This design was run with a modified .lib file in place of the original IHP SG13G2 PDK's. Gate delays, capacitances and power were changed (see the excerpt below), so these are not the results of the original IHP SG13G2. The PDK's .lef, .gds and wire RC files are unchanged.

**config.mk**
```make
export PLATFORM = ihp-sg13g2
export DESIGN_NAME = fsmc_fifo_slave
export DESIGN_NICKNAME = d
export VERILOG_FILES = /design/src/rtl/fsmc_fifo_slave.sv
export SDC_FILE = /design/constraint.sdc
export NUM_CORES = 2
export LEC_CHECK = 0
export BUFFER_PORTS_ARGS = -buffer_cell sg13g2_buf_1
export CAP_MARGIN = 30
export CORE_ASPECT_RATIO = 0.9
export CORE_MARGIN = 20
export CORE_UTILIZATION = 60
export CTS_CLUSTER_DIAMETER = 200
export DETAILED_ROUTE_END_ITERATION = 8
export LIB_FILES = /design/modified/sg13g2_stdcell_typ_1p20V_25C.lib
export PLACE_DENSITY_LB_ADDON = 0.08
export SETUP_SLACK_MARGIN = 0.4
export SLEW_MARGIN = 20
export SYNTH_ARGS = -nofsm -noshare
export SYNTH_HDL_FRONTEND = slang
export SYNTH_SLANG_ARGS = --single-unit
```
**constraint.sdc**
```tcl
create_clock -name clk -period 4.25 [get_ports clk]
set_clock_uncertainty 0.1 [all_clocks]
set_input_delay 0.85 -clock clk [delete_from_list [all_inputs] [get_ports clk]]
set_output_delay 0.85 -clock clk [all_outputs]
set_load 0.1 [all_outputs]
```
**src/rtl/fsmc_fifo_slave.sv**
```systemverilog
// FSMC per-module slave: 4-register bank plus a show-ahead sample FIFO that the MCU
// drains through a pop-on-read DATA register, with a registered level-threshold irq.
module fsmc_fifo_slave #(
   parameter int DATA_WIDTH    = 16,
   parameter int FIFO_DEPTH    = 256,
   parameter int REG_ADDR_BITS = 2
) (
   input  logic                  clk,
   input  logic                  reset_n,
   input  logic                  cs_sel,
   input  logic                  addr_en,
   input  logic                  rd_en,
   input  logic                  wr_en,
   input  logic [DATA_WIDTH-1:0] bus_data,
   output logic [DATA_WIDTH-1:0] bus_rdata,
   input  logic                  sample_valid,
   input  logic [DATA_WIDTH-1:0] sample_data,
   output logic                  irq
);

   localparam int PW = $clog2(FIFO_DEPTH);
   localparam int CW = PW + 1;

   localparam logic [REG_ADDR_BITS-1:0] A_CTRL   = REG_ADDR_BITS'(0);
   localparam logic [REG_ADDR_BITS-1:0] A_STATUS = REG_ADDR_BITS'(1);
   localparam logic [REG_ADDR_BITS-1:0] A_DATA   = REG_ADDR_BITS'(2);
   localparam logic [REG_ADDR_BITS-1:0] A_THRESH = REG_ADDR_BITS'(3);

   logic                     sel_q, sel_d;
   logic [REG_ADDR_BITS-1:0] addr_q, addr_d;
   logic                     prev_addr_en_q, prev_wr_en_q;
   logic                     ctrl_en_q, ctrl_en_d;
   logic [11:0]              thresh_q, thresh_d;
   logic [PW-1:0]            wr_ptr_q, wr_ptr_d, rd_ptr_q, rd_ptr_d;
   logic [CW-1:0]            count_q, count_d;
   logic                     ovf_q, ovf_d, unf_q, unf_d;
   logic [DATA_WIDTH-1:0]    rdata_q, rdata_d;
   logic                     irq_q, irq_d;
   logic [DATA_WIDTH-1:0]    mem_q [FIFO_DEPTH];

   logic addr_rise, wr_fall, mcu_wr, mcu_rd;
   logic push_req, pop_req, do_push, do_pop, fifo_clear;
   logic empty, full;
   logic [15:0] status_val;
   logic [DATA_WIDTH-1:0] head_val;

   // Upper write-data bits have no destination in the register map.
   logic unused_bus_bits;
   assign unused_bus_bits = ^bus_data[DATA_WIDTH-1:12];

   assign addr_rise  = addr_en & ~prev_addr_en_q;
   assign wr_fall    = prev_wr_en_q & ~wr_en;
   // cs_sel is only valid at the address edge; later strobes rely on sel_q.
   assign mcu_wr     = rd_en & sel_q;
   assign mcu_rd     = wr_fall & sel_q;
   assign empty      = (count_q == '0);
   assign full       = (count_q == CW'(FIFO_DEPTH));
   assign push_req   = sample_valid & ctrl_en_q;
   assign pop_req    = mcu_rd & (addr_q == A_DATA);
   assign do_pop     = pop_req & ~empty;
   assign do_push    = push_req & (~full | do_pop);
   assign fifo_clear = mcu_wr & (addr_q == A_CTRL) & bus_data[1];

   assign status_val = {unf_q, ovf_q, full, empty, 12'(count_q)};
   assign head_val   = empty ? '0 : mem_q[rd_ptr_q];

   always_comb begin
      sel_d     = sel_q;
      addr_d    = addr_q;
      ctrl_en_d = ctrl_en_q;
      thresh_d  = thresh_q;
      wr_ptr_d  = wr_ptr_q;
      rd_ptr_d  = rd_ptr_q;
      count_d   = count_q;
      ovf_d     = ovf_q;
      unf_d     = unf_q;
      rdata_d   = '0;

      if (mcu_wr || mcu_rd) sel_d = 1'b0;
      if (addr_rise) begin
         sel_d = cs_sel;
         if (cs_sel) addr_d = bus_data[REG_ADDR_BITS-1:0];
      end

      if (mcu_wr) begin
         if (addr_q == A_CTRL)   ctrl_en_d = bus_data[0];
         if (addr_q == A_THRESH) thresh_d  = bus_data[11:0];
      end

      if (fifo_clear) begin
         wr_ptr_d = '0;
         rd_ptr_d = '0;
         count_d  = '0;
         ovf_d    = 1'b0;
         unf_d    = 1'b0;
      end else begin
         if (do_push) wr_ptr_d = wr_ptr_q + PW'(1);
         if (do_pop)  rd_ptr_d = rd_ptr_q + PW'(1);
         count_d = count_q + CW'(do_push) - CW'(do_pop);
         if (push_req && !do_push) ovf_d = 1'b1;
         if (pop_req && empty)     unf_d = 1'b1;
      end

      if (sel_q) begin
         case (addr_q)
            A_CTRL:   rdata_d = DATA_WIDTH'(ctrl_en_q);
            A_STATUS: rdata_d = DATA_WIDTH'(status_val);
            A_DATA:   rdata_d = head_val;
            A_THRESH: rdata_d = DATA_WIDTH'(thresh_q);
            default:  rdata_d = '0;
         endcase
      end

      irq_d = ctrl_en_d & (thresh_d != '0) & (12'(count_d) >= thresh_d);
   end

   always_ff @(posedge clk or negedge reset_n) begin
      if (!reset_n) begin
         sel_q          <= 1'b0;
         addr_q         <= '0;
         prev_addr_en_q <= 1'b0;
         prev_wr_en_q   <= 1'b0;
         ctrl_en_q      <= 1'b0;
         thresh_q       <= '0;
         wr_ptr_q       <= '0;
         rd_ptr_q       <= '0;
         count_q        <= '0;
         ovf_q          <= 1'b0;
         unf_q          <= 1'b0;
         rdata_q        <= '0;
         irq_q          <= 1'b0;
      end else begin
         sel_q          <= sel_d;
         addr_q         <= addr_d;
         prev_addr_en_q <= addr_en;
         prev_wr_en_q   <= wr_en;
         ctrl_en_q      <= ctrl_en_d;
         thresh_q       <= thresh_d;
         wr_ptr_q       <= wr_ptr_d;
         rd_ptr_q       <= rd_ptr_d;
         count_q        <= count_d;
         ovf_q          <= ovf_d;
         unf_q          <= unf_d;
         rdata_q        <= rdata_d;
         irq_q          <= irq_d;
      end
   end

   // Sample storage carries no reset; only the pointers define its contents.
   always_ff @(posedge clk) begin
      if (do_push && !fifo_clear) mem_q[wr_ptr_q] <= sample_data;
   end

   assign bus_rdata = rdata_q;
   assign irq       = irq_q;

endmodule

```
**ihp-sg13g2_excerpts/config.mk**
```make
# Excerpt of ihp-sg13g2/config.mk
# A value set with ?= is a default, which the design's own settings replace.
export DONT_USE_CELLS += \
sg13g2_lgcp_1 \
sg13g2_sighold \
sg13g2_slgcp_1 \
sg13g2_dfrbp_2
export CORE_MARGIN ?= 17.5
export PLACE_DENSITY ?= 0.65
export MIN_ROUTING_LAYER    ?= Metal2
export MAX_ROUTING_LAYER    ?= Metal5
```
**ihp-sg13g2_excerpts/tech.lef**
```lef
# Excerpt of ihp-sg13g2/lef/sg13g2_tech.lef
LAYER Metal1
  TYPE ROUTING ;
  DIRECTION HORIZONTAL ;
  PITCH 0.42 ;
  WIDTH 0.16 ;
END Metal1
LAYER Metal2
  TYPE ROUTING ;
  DIRECTION VERTICAL ;
  PITCH 0.48 ;
  WIDTH 0.20 ;
END Metal2
LAYER Metal3
  TYPE ROUTING ;
  DIRECTION HORIZONTAL ;
  PITCH 0.42 ;
  WIDTH 0.20 ;
END Metal3
LAYER Metal4
  TYPE ROUTING ;
  DIRECTION VERTICAL ;
  PITCH 0.48 ;
  WIDTH 0.20 ;
END Metal4
LAYER Metal5
  TYPE ROUTING ;
  DIRECTION HORIZONTAL ;
  PITCH 0.42 ;
  WIDTH 0.20 ;
END Metal5
# Excerpt of ihp-sg13g2/lef/sg13g2_stdcell.lef
SITE CoreSite
  CLASS CORE ;
  SIZE 0.48 BY 3.78 ;
END CoreSite
```
**ihp-sg13g2_excerpts/setRC.tcl**
```tcl
# Excerpt of ihp-sg13g2/setRC.tcl
# Resistance in kohm and capacitance in pF, per um of wire. Final timing uses extracted values instead.
set_layer_rc -layer Metal2 -resistance 2.53519E-03 -capacitance 1.69121E-04
set_layer_rc -layer Metal3 -resistance 1.54329E-03 -capacitance 1.82832E-04
set_layer_rc -layer Metal4 -resistance 6.31424E-04 -capacitance 1.66454E-04
set_layer_rc -layer Metal5 -resistance 6.84051E-04 -capacitance 8.57431E-05
set_wire_rc -signal -resistance 2.07259E-03 -capacitance 1.73072E-04
set_wire_rc -clock -resistance 2.48603E-03 -capacitance 1.44812E-04
```
**ihp-sg13g2_excerpts/modified/cells.lib**
```liberty
/* Modified .lib (not the original IHP SG13G2 values) */
/* An excerpt, not the whole library; the values are the modified ones that the flow read. It holds,
   for a selection of cell families, the type with the most instances after synthesis. It also
   covers part of the worst setup path after synthesis. Delay tables are given for some arcs of that
   path, cut to the rows and columns near its slews and loads. Of an arc's conditions, only those
   that set its delay on the path are kept. The other tables are samples, cut to their first index
   points. Everything else is left out. */
/* /design/modified/sg13g2_stdcell_typ_1p20V_25C.lib (modified) */
library (sg13g2_stdcell_typ_1p20V_25C) {
  delay_model : table_lookup;
  capacitive_load_unit (1,pf);
  leakage_power_unit : "1pW";
  time_unit : "1ns";
  voltage_unit : "1V";
  input_threshold_pct_fall : 50;
  input_threshold_pct_rise : 50;
  nom_voltage : 1.2;
  output_threshold_pct_fall : 50;
  output_threshold_pct_rise : 50;
  slew_lower_threshold_pct_fall : 20;
  slew_lower_threshold_pct_rise : 20;
  slew_upper_threshold_pct_fall : 80;
  slew_upper_threshold_pct_rise : 80;
  power_lut_template (POWER_7x7ds1) {
    variable_1 : input_transition_time;
    variable_2 : total_output_net_capacitance;
  }
  lu_table_template (TIMING_DELAY_7x7ds1) {
    variable_1 : input_net_transition;
    variable_2 : total_output_net_capacitance;
  }
  power_lut_template (passive_POWER_7x1ds1) {
    variable_1 : input_transition_time;
  }
  cell (sg13g2_a21oi_1) {
    area : 9.072;
    cell_leakage_power : 183.163;
    pin (Y) {
      direction : "output";
      function : "!((A1*A2)+B1)";
    }
    pin (A1) {
      direction : "input";
      capacitance : 0.00229058;
    }
    pin (A2) {
      direction : "input";
      capacitance : 0.00231761;
    }
    pin (B1) {
      direction : "input";
      capacitance : 0.0021875;
    }
  }
  cell (sg13g2_a221oi_1) {
    area : 14.5152;
    pin (Y) {
      direction : "output";
      function : "!((A1*A2)+(B1*B2)+C1)";
      timing () {
        related_pin : "B2";
        timing_sense : negative_unate;
        timing_type : combinational;
        when : "(A1 * !A2 * B1 * !C1)";
        cell_fall (TIMING_DELAY_7x7ds1) {
          index_1 ("0.0186, 0.0966, 0.174");
          index_2 ("0.001, 0.0234");
          values ( \
            "0.0458958, 0.132992", \
            "0.0736063, 0.16755", \
            "0.092391, 0.197548" \
          );
        }
      }
    }
    pin (A1) {
      direction : "input";
      capacitance : 0.00225458;
    }
    pin (A2) {
      direction : "input";
      capacitance : 0.00228188;
    }
    pin (B1) {
      direction : "input";
      capacitance : 0.00222264;
    }
    pin (B2) {
      direction : "input";
      capacitance : 0.00229565;
    }
    pin (C1) {
      direction : "input";
      capacitance : 0.00217048;
    }
  }
  cell (sg13g2_and2_1) {
    area : 9.072;
    cell_leakage_power : 299.99;
    pin (X) {
      direction : "output";
      function : "(A*B)";
    }
    pin (A) {
      direction : "input";
      capacitance : 0.00221203;
    }
    pin (B) {
      direction : "input";
      capacitance : 0.00220642;
    }
  }
  cell (sg13g2_and4_1) {
    area : 14.5152;
    pin (X) {
      direction : "output";
      function : "(A*B*C*D)";
      timing () {
        related_pin : "D";
        timing_sense : positive_unate;
        timing_type : combinational;
        cell_rise (TIMING_DELAY_7x7ds1) {
          index_1 ("0.0186, 0.0966, 0.174");
          index_2 ("0.001, 0.0234");
          values ( \
            "0.19833, 0.315971", \
            "0.238019, 0.356204", \
            "0.267169, 0.386839" \
          );
        }
      }
    }
    pin (A) {
      direction : "input";
      capacitance : 0.0020617;
    }
    pin (B) {
      direction : "input";
      capacitance : 0.00217134;
    }
    pin (C) {
      direction : "input";
      capacitance : 0.00216734;
    }
    pin (D) {
      direction : "input";
      capacitance : 0.00217426;
    }
  }
  cell (sg13g2_buf_1) {
    area : 7.2576;
    cell_leakage_power : 223.944;
    pin (X) {
      direction : "output";
      function : "A";
      internal_power () {
        related_pin : "A";
        rise_power (POWER_7x7ds1) {
          index_1 ("0.0186, 0.0966");
          index_2 ("0.001, 0.0234");
          values ( \
            "0.00600014, 0.00643064", \
            "0.0057152, 0.00606807" \
          );
        }
      }
    }
    pin (A) {
      direction : "input";
      capacitance : 0.00167491;
    }
  }
  cell (sg13g2_buf_4) {
    area : 14.5152;
    pin (X) {
      direction : "output";
      function : "A";
      timing () {
        related_pin : "A";
        timing_sense : positive_unate;
        timing_type : combinational;
        cell_fall (TIMING_DELAY_7x7ds1) {
          index_1 ("0.0186, 0.0966");
          index_2 ("0.001, 0.0936");
          values ( \
            "0.0605713, 0.122847", \
            "0.0968497, 0.160103" \
          );
        }
      }
    }
    pin (A) {
      direction : "input";
      capacitance : 0.00273959;
    }
  }
  cell (sg13g2_dfrbpq_1) {
    area : 48.9888;
    cell_leakage_power : 740.248;
    pin (Q) {
      direction : "output";
      function : "IQ";
      timing () {
        related_pin : "CLK";
        timing_sense : non_unate;
        timing_type : rising_edge;
        cell_rise (TIMING_DELAY_7x7ds1) {
          index_1 ("0.0186, 0.0966, 0.174");
          index_2 ("0.001, 0.0234, 0.039");
          values ( \
            "0.193827, 0.274729, 0.328441", \
            "0.240415, 0.32203, 0.375886", \
            "0.272244, 0.35371, 0.407552" \
          );
        }
      }
    }
    pin (CLK) {
      direction : "input";
      capacitance : 0.00274198;
      internal_power () {
        rise_power (passive_POWER_7x1ds1) {
          index_1 ("0.0186, 0.0966, 0.174");
          values ( \
            "0.00927931, 0.00895482, 0.008977" \
          );
        }
      }
    }
    pin (D) {
      direction : "input";
      capacitance : 0.00140542;
    }
    pin (RESET_B) {
      direction : "input";
      capacitance : 0.00503579;
    }
    ff (IQ,IQN) {
      clear : "RESET_B'";
      clocked_on : "CLK";
      next_state : "D";
    }
  }
  cell (sg13g2_inv_1) {
    area : 5.4432;
    cell_leakage_power : 146.167;
    pin (Y) {
      direction : "output";
      function : "!(A)";
      timing () {
        related_pin : "A";
        timing_sense : negative_unate;
        timing_type : combinational;
        cell_rise (TIMING_DELAY_7x7ds1) {
          index_1 ("0.0186, 0.0966, 0.174");
          index_2 ("0.001, 0.0234, 0.039");
          values ( \
            "0.0265285, 0.109517, 0.165297", \
            "0.0513851, 0.164319, 0.222321", \
            "0.0638025, 0.207729, 0.272496" \
          );
        }
      }
    }
    pin (A) {
      direction : "input";
      capacitance : 0.00246601;
    }
  }
  cell (sg13g2_mux2_1) {
    area : 18.144;
    cell_leakage_power : 300.534;
    pin (X) {
      direction : "output";
      function : "(!S*A0)+(S*A1)";
      timing () {
        related_pin : "A0";
        timing_sense : positive_unate;
        timing_type : combinational;
        cell_rise (TIMING_DELAY_7x7ds1) {
          index_1 ("0.0186, 0.0966");
          index_2 ("0.001, 0.0234");
          values ( \
            "0.0730967, 0.138437", \
            "0.105955, 0.171603" \
          );
        }
      }
      internal_power () {
        related_pin : "S";
        rise_power (POWER_7x7ds1) {
          index_1 ("0.0186, 0.0966");
          index_2 ("0.001, 0.0234");
          values ( \
            "0.00916754, 0.00955194", \
            "0.00907528, 0.0094402" \
          );
        }
      }
    }
    pin (A0) {
      direction : "input";
      capacitance : 0.00194638;
    }
    pin (A1) {
      direction : "input";
      capacitance : 0.00201923;
    }
    pin (S) {
      direction : "input";
      capacitance : 0.00353522;
    }
  }
  cell (sg13g2_nand2_1) {
    area : 7.2576;
    cell_leakage_power : 192.552;
    pin (Y) {
      direction : "output";
      function : "!(A*B)";
    }
    pin (A) {
      direction : "input";
      capacitance : 0.00291479;
    }
    pin (B) {
      direction : "input";
      capacitance : 0.0030079;
    }
  }
  cell (sg13g2_nand3b_1) {
    area : 12.7008;
    pin (Y) {
      direction : "output";
      function : "!(!A_N*B*C)";
      timing () {
        related_pin : "A_N";
        timing_sense : positive_unate;
        timing_type : combinational;
        cell_fall (TIMING_DELAY_7x7ds1) {
          index_1 ("0.0186, 0.0966");
          index_2 ("0.001, 0.0234");
          values ( \
            "0.079194, 0.222619", \
            "0.112017, 0.255462" \
          );
        }
      }
    }
    pin (A_N) {
      direction : "input";
      capacitance : 0.00224479;
    }
    pin (B) {
      direction : "input";
      capacitance : 0.00300282;
    }
    pin (C) {
      direction : "input";
      capacitance : 0.00301974;
    }
  }
  cell (sg13g2_nor2_1) {
    area : 7.2576;
    cell_leakage_power : 167.505;
    pin (Y) {
      direction : "output";
      function : "!(A+B)";
    }
    pin (A) {
      direction : "input";
      capacitance : 0.00231092;
    }
    pin (B) {
      direction : "input";
      capacitance : 0.00221849;
    }
  }
  cell (sg13g2_nor4_2) {
    area : 21.7728;
    pin (Y) {
      direction : "output";
      function : "!(A+B+C+D)";
      timing () {
        related_pin : "B";
        timing_sense : negative_unate;
        timing_type : combinational;
        cell_rise (TIMING_DELAY_7x7ds1) {
          index_1 ("0.0186, 0.0966");
          index_2 ("0.001, 0.0468");
          values ( \
            "0.101082, 0.362149", \
            "0.125183, 0.387513" \
          );
        }
      }
    }
    pin (A) {
      direction : "input";
      capacitance : 0.00437675;
    }
    pin (B) {
      direction : "input";
      capacitance : 0.00434504;
    }
    pin (C) {
      direction : "input";
      capacitance : 0.00431077;
    }
    pin (D) {
      direction : "input";
      capacitance : 0.00420582;
    }
  }
  cell (sg13g2_o21ai_1) {
    area : 9.072;
    cell_leakage_power : 248.214;
    pin (Y) {
      direction : "output";
      function : "!((A1+A2)*B1)";
      timing () {
        related_pin : "A1";
        timing_sense : negative_unate;
        timing_type : combinational;
        cell_rise (TIMING_DELAY_7x7ds1) {
          index_1 ("0.0186, 0.0966, 0.174");
          index_2 ("0.001, 0.0234");
          values ( \
            "0.0574837, 0.192319", \
            "0.0819995, 0.220188", \
            "0.0979402, 0.244038" \
          );
        }
      }
    }
    pin (A1) {
      direction : "input";
      capacitance : 0.00320297;
    }
    pin (A2) {
      direction : "input";
      capacitance : 0.00317357;
    }
    pin (B1) {
      direction : "input";
      capacitance : 0.00304915;
    }
  }
  cell (sg13g2_or3_1) {
    area : 12.7008;
    cell_leakage_power : 148.746;
    pin (X) {
      direction : "output";
      function : "(A+B+C)";
      timing () {
        related_pin : "B";
        timing_sense : positive_unate;
        timing_type : combinational;
        cell_fall (TIMING_DELAY_7x7ds1) {
          index_1 ("0.0186, 0.0966");
          index_2 ("0.001, 0.0234");
          values ( \
            "0.157572, 0.249806", \
            "0.192215, 0.284778" \
          );
        }
      }
    }
    pin (A) {
      direction : "input";
      capacitance : 0.00238669;
    }
    pin (B) {
      direction : "input";
      capacitance : 0.00232542;
    }
    pin (C) {
      direction : "input";
      capacitance : 0.00221083;
    }
  }
  cell (sg13g2_tiehi) {
    area : 7.2576;
    cell_leakage_power : 94.0671;
    pin (L_HI) {
      direction : "output";
      function : "1";
    }
  }
  cell (sg13g2_xnor2_1) {
    area : 14.5152;
    cell_leakage_power : 220.087;
    pin (Y) {
      direction : "output";
      function : "!(A^B)";
      timing () {
        related_pin : "A";
        timing_sense : non_unate;
        timing_type : combinational;
        cell_rise (TIMING_DELAY_7x7ds1) {
          index_1 ("0.0186, 0.0966, 0.174");
          index_2 ("0.001, 0.0234, 0.039");
          values ( \
            "0.0669072, 0.22929, 0.339907", \
            "0.100783, 0.268857, 0.379921", \
            "0.121828, 0.303031, 0.415055" \
          );
        }
      }
    }
    pin (A) {
      direction : "input";
      capacitance : 0.00466609;
    }
    pin (B) {
      direction : "input";
      capacitance : 0.0042233;
    }
  }
}
```
# results with the modified .lib
The excerpt's cells in the synthesized netlist.
Instances and area: dfrbpq_1 (number 4158, total area 203695.4 µm²); mux2_1 (number 4132, total area 74971.0 µm²); buf_1 (number 852, total area 6183.5 µm²); nor2_1 (number 320, total area 2322.4 µm²); buf_4 (number 306, total area 4441.7 µm²); nand2_1 (number 61, total area 442.7 µm²); a21oi_1 (number 38, total area 344.7 µm²); o21ai_1 (number 32, total area 290.3 µm²); inv_1 (number 18, total area 98.0 µm²); and2_1 (number 16, total area 145.2 µm²); xnor2_1 (number 13, total area 188.7 µm²); or3_1 (number 6, total area 76.2 µm²); and4_1 (number 5, total area 72.6 µm²); a221oi_1 (number 3, total area 43.5 µm²); nand3b_1 (number 3, total area 38.1 µm²); nor4_2 (number 2, total area 43.5 µm²); tiehi (number 1, total area 7.3 µm²); other types (20) (number 1803, total area 57501.3 µm²); total (number 11769, total area 350906.1 µm²).

Slew, load and delay along the worst setup path after synthesis. Ideal clock, no wire load.

Path kind: input to register. Input arrival: 0.8500 ns.

Arcs: nand3b_1 (pins A_N -> Y, edge in and out fall -> fall, input transition 0.0000 ns, fanout 1, load 0.0026 pF, arc delay 0.0818 ns); buf_4 (pins A -> X, edge in and out fall -> fall, input transition 0.0538 ns, fanout 6, load 0.0147 pF, arc delay 0.0862 ns); or3_1 (pins B -> X, edge in and out fall -> fall, input transition 0.0267 ns, fanout 1, load 0.0026 pF, arc delay 0.1679 ns); buf_4 (pins A -> X, edge in and out fall -> fall, input transition 0.0408 ns, fanout 5, load 0.0134 pF, arc delay 0.0793 ns); or3_1 (pins B -> X, edge in and out fall -> fall, input transition 0.0254 ns, fanout 2, load 0.0044 pF, arc delay 0.1747 ns); and3_2 (pins C -> X, edge in and out fall -> fall, input transition 0.0475 ns, fanout 1, load 0.0026 pF, arc delay 0.1413 ns); buf_4 (pins A -> X, edge in and out fall -> fall, input transition 0.0326 ns, fanout 3, load 0.0090 pF, arc delay 0.0725 ns); nor4_2 (pins B -> Y, edge in and out fall -> rise, input transition 0.0220 ns, fanout 4, load 0.0100 pF, arc delay 0.1537 ns); or3_1 (pins B -> X, edge in and out rise -> rise, input transition 0.1410 ns, fanout 1, load 0.0022 pF, arc delay 0.1467 ns); and4_1 (pins D -> X, edge in and out rise -> rise, input transition 0.0310 ns, fanout 2, load 0.0047 pF, arc delay 0.2240 ns); a221oi_1 (pins B2 -> Y, edge in and out rise -> fall, input transition 0.0646 ns, fanout 1, load 0.0044 pF, arc delay 0.0759 ns); nor4_2 (pins B -> Y, edge in and out fall -> rise, input transition 0.0694 ns, fanout 1, load 0.0014 pF, arc delay 0.1190 ns).

Data arrival time: 2.3730 ns. Data required time: 3.9843 ns. Path slack: 1.6113 ns.

# results with the modified .lib
==> out/results.txt <==
startpoint types: flop
antenna violations before repair: 29
worst min path class: reg2reg
WP data required: 4.51 ns
switching share of total power: 0.171
RSZ-0062 raised after global routing: false
root buffer selected by CTS: buf_16
Synth Flop Type: dfrbpq_1
Peak Freq: 277 MHz
Fin Setup TNS: 0 ns
Synth top cells by count: dfrbpq_1, mux2_1, mux4_1, buf_1, nor2_1
Mapped Area: 351000 µm²
global route overflow: 0
Tot Pwr: 101 mW
cts repair resizes: 0
Clock Sinks: 4158
Place WS: 0.426 ns
Synth area leader: dfrbpq_1
yosys warns: 1
GRT Util Overall: 0.139
WL Metal2: 380000 µm
vias per cell: 6.38
top post-synthesis cells by area: dfrbpq_1, mux2_1, mux4_1
Slowest-stage cell, CP: dfrbpq_1
Metal4 WL: 19300 µm
relative slew slack: 0.513
Die Y: 766 µm
Clock power frac: 0.366
# rows: 191
CTS tree: done
Final min period: 3.61 ns
clock buffer depth: 5
I/O Pins: 56
DP Wirelength: 551000 µm
most frequent cell after synthesis: dfrbpq_1
final-stage net count: 17100
worst-margin pin slew: 1.22 ns
post-synth cell types: 37
final period utilization: 0.850
later-pin clock latency in the skew report: 0.51 ns
hold buffer count at cts: 0
P_leak: 21700 nW
outcome: finished with violations
CP Capture Type: flop
first-pass GRT wire length: 1040000 µm
pin count of the biggest net entering global routing: 17
setup bufs post-CTS: 0
Tap Count: 0
clock transition at the registers of the reported paths: 0.02 ns
Pint: 84.0 mW
worst-path maximum fanout: 8
H-tree depth: 7
Hold Slack: 0.219 ns
max-fanout violation count: 8
Final GP Congestion: 0.477
die area: 648000 µm²
Synth Area per Inst: 29.8 µm²
post-route ant nets: 0
Critical Path AT: 3.87 ns
CTS Buf Count: 717
sw power: 17.3 mW
#FFs+latches synth: 4158
final core occ: 0.710
via count of the first global-routing pass: 120000
DRC viols: 0
Final Hold Viols: 0
Filler Cells Inserted: 22200
crit-path leading delay family: buffers and inverters
CP Buf/Inv Count: 5
Worst path max stage delay: 0.62 ns
final setup violation count: 0
Metal3 Wirelength: 320000 µm
combinational power share: 0.172
share of layout cells above drive strength 1: 0.0579
first drt pass iteration count: 5
area share of the largest cell type after synthesis: 0.580
Max-cap violations: 0
Max rail drop VDD: 10.1 mV
DRT Wirelength: 720000 µm
IO buf count: 51
synthesis-to-finish area growth: 17.7%
Reg power frac: 0.461
core area: 582000 µm²
CP most frequent cell: buf_2
post-synthesis sequential area ratio: 0.580
drt wl/cell: 42.1 µm
failing checks: max-fanout violations
Starting DRT DRC Count: 5890
final worst slack: 0.638 ns
Crit Path Category: reg2reg
Die X: 846 µm
Initial Util: 0.603
pwr dens: 245 nW/µm²
CP Cell Sequence: buf_2, buf_2, buf_2, buf_2, buf_1, mux4_1, mux4_1, mux4_1, mux2_1, nor2_1, a21oi_1, a22oi_1, nor2_1
routed via count: 109000
max-slew violations: 0
gate count of the mapped netlist: 11800
[routing by layer]
metal,share of wire,track usage
Metal5,0.0024,0.000731
Metal3,0.44,0.227
Metal4,0.027,0.00505
Metal2,0.53,0.334
[flip-flops by register name (all words and copies together) (netlist names)]
| signal | flops |
|---|---|
| mem_q | 4096 |
| bus_rdata | 16 |
| thresh_q | 12 |
| count_q | 9 |
| rd_ptr_q | 8 |
| wr_ptr_q | 8 |
| addr_q | 2 |
| ctrl_en_q | 1 |
| irq | 1 |
| ovf_q | 1 |
| prev_addr_en_q | 1 |
| prev_wr_en_q | 1 |
| sel_q | 1 |
| unf_q | 1 |
[cell type report]
cell class                 count  area [µm²]  area share
multi-input combinational   6097      131000       0.318
inverter                      18        98.0    0.000237
timing repair buffer        2013       15100      0.0366
clock buffer                 726       32900      0.0797
antenna                       19         103    0.000250
tie                         4096       29700      0.0720
sequential                  4158      204000       0.493
[power groups by stage]
stage	logic [mW]	registers (mW)	clock network, mW
after detailed placement	17.3	47.0	0
after global routing	18.1	46.8	38.6
after floorplan	14.1	46.8	0
after global placement	17.2	47.0	0
after CTS	17.3	46.7	37.1
final	17.4	46.7	37.1
[tightest hold or removal path: cells and delay by family (launching register included)]
kind / cells / cell delay (ns)
and+or+nand+nor: 1 / 0.03
AOI/OAI and AO/OA: 1 / 0.04
DFF: 1 / 0.21
[path summary, 6_finish.rpt]
kind	startpoint	to	slack (ns)	cells past startpoint
worst max register to register	rd_ptr_q[0]	bus_rdata[6]	0.64	13
worst max-delay path	rd_ptr_q[0]	bus_rdata[6]	0.64	13
min in group asynchronous	reset_n	count_q[3]	0.57	1
max in group asynchronous	reset_n	wr_ptr_q[0]	2.50	5
worst min-delay path	ovf_q	ovf_q	0.22	2
worst min register to register	ovf_q	ovf_q	0.22	2
[cells in the final DEF, fill, tap and decap left out, types with 2 or more instances in the layout]
cell,n
buf_16,725
mux2_1,4132
buf_2,250
nand2b_1,8
a221oi_1,3
mux4_1,1342
a21o_1,3
or4_1,5
inv_1,18
xnor2_1,13
nand3b_1,3
nand4_1,9
nor4_1,3
and2_1,16
nor4_2,2
buf_1,1759
nor3_1,9
nor2_1,320
nor2b_1,23
nor3_2,5
a22oi_1,17
and3_1,2
nand3_1,22
buf_8,5
a21oi_1,38
nand2_1,61
antennanp,19
o21ai_1,32
and4_1,5
xor2_1,9
or3_1,6
tiehi,4096
dfrbpq_1,4158
or2_1,6
[through the flow]
step	cells	cell area, µm²
6_report	17100	413000
5_1_grt	17100	413000
4_1_cts	17100	413000
3_5_place_dp	16400	380000
3_3_place_gp	16400	380000
2_1_floorplan	15900	381000
[kinds of logic (layout without fill, tap and decap cells)]
kind of cell              count (synthesis)  after routing  share of synthesized area
muxes                                  5474           5474                      0.359
DFF                                    4158           4158                      0.580
buffers and inverters                  1513           2757                     0.0450
and+or+nand+nor                         508            508                     0.0117
AOI/OAI and AO/OA                        93             93                    0.00257
xor gates and xnor gates                 22             22                   0.000910
other                                     1           4115                  0.0000207
Power figures use the tool's default switching activity.
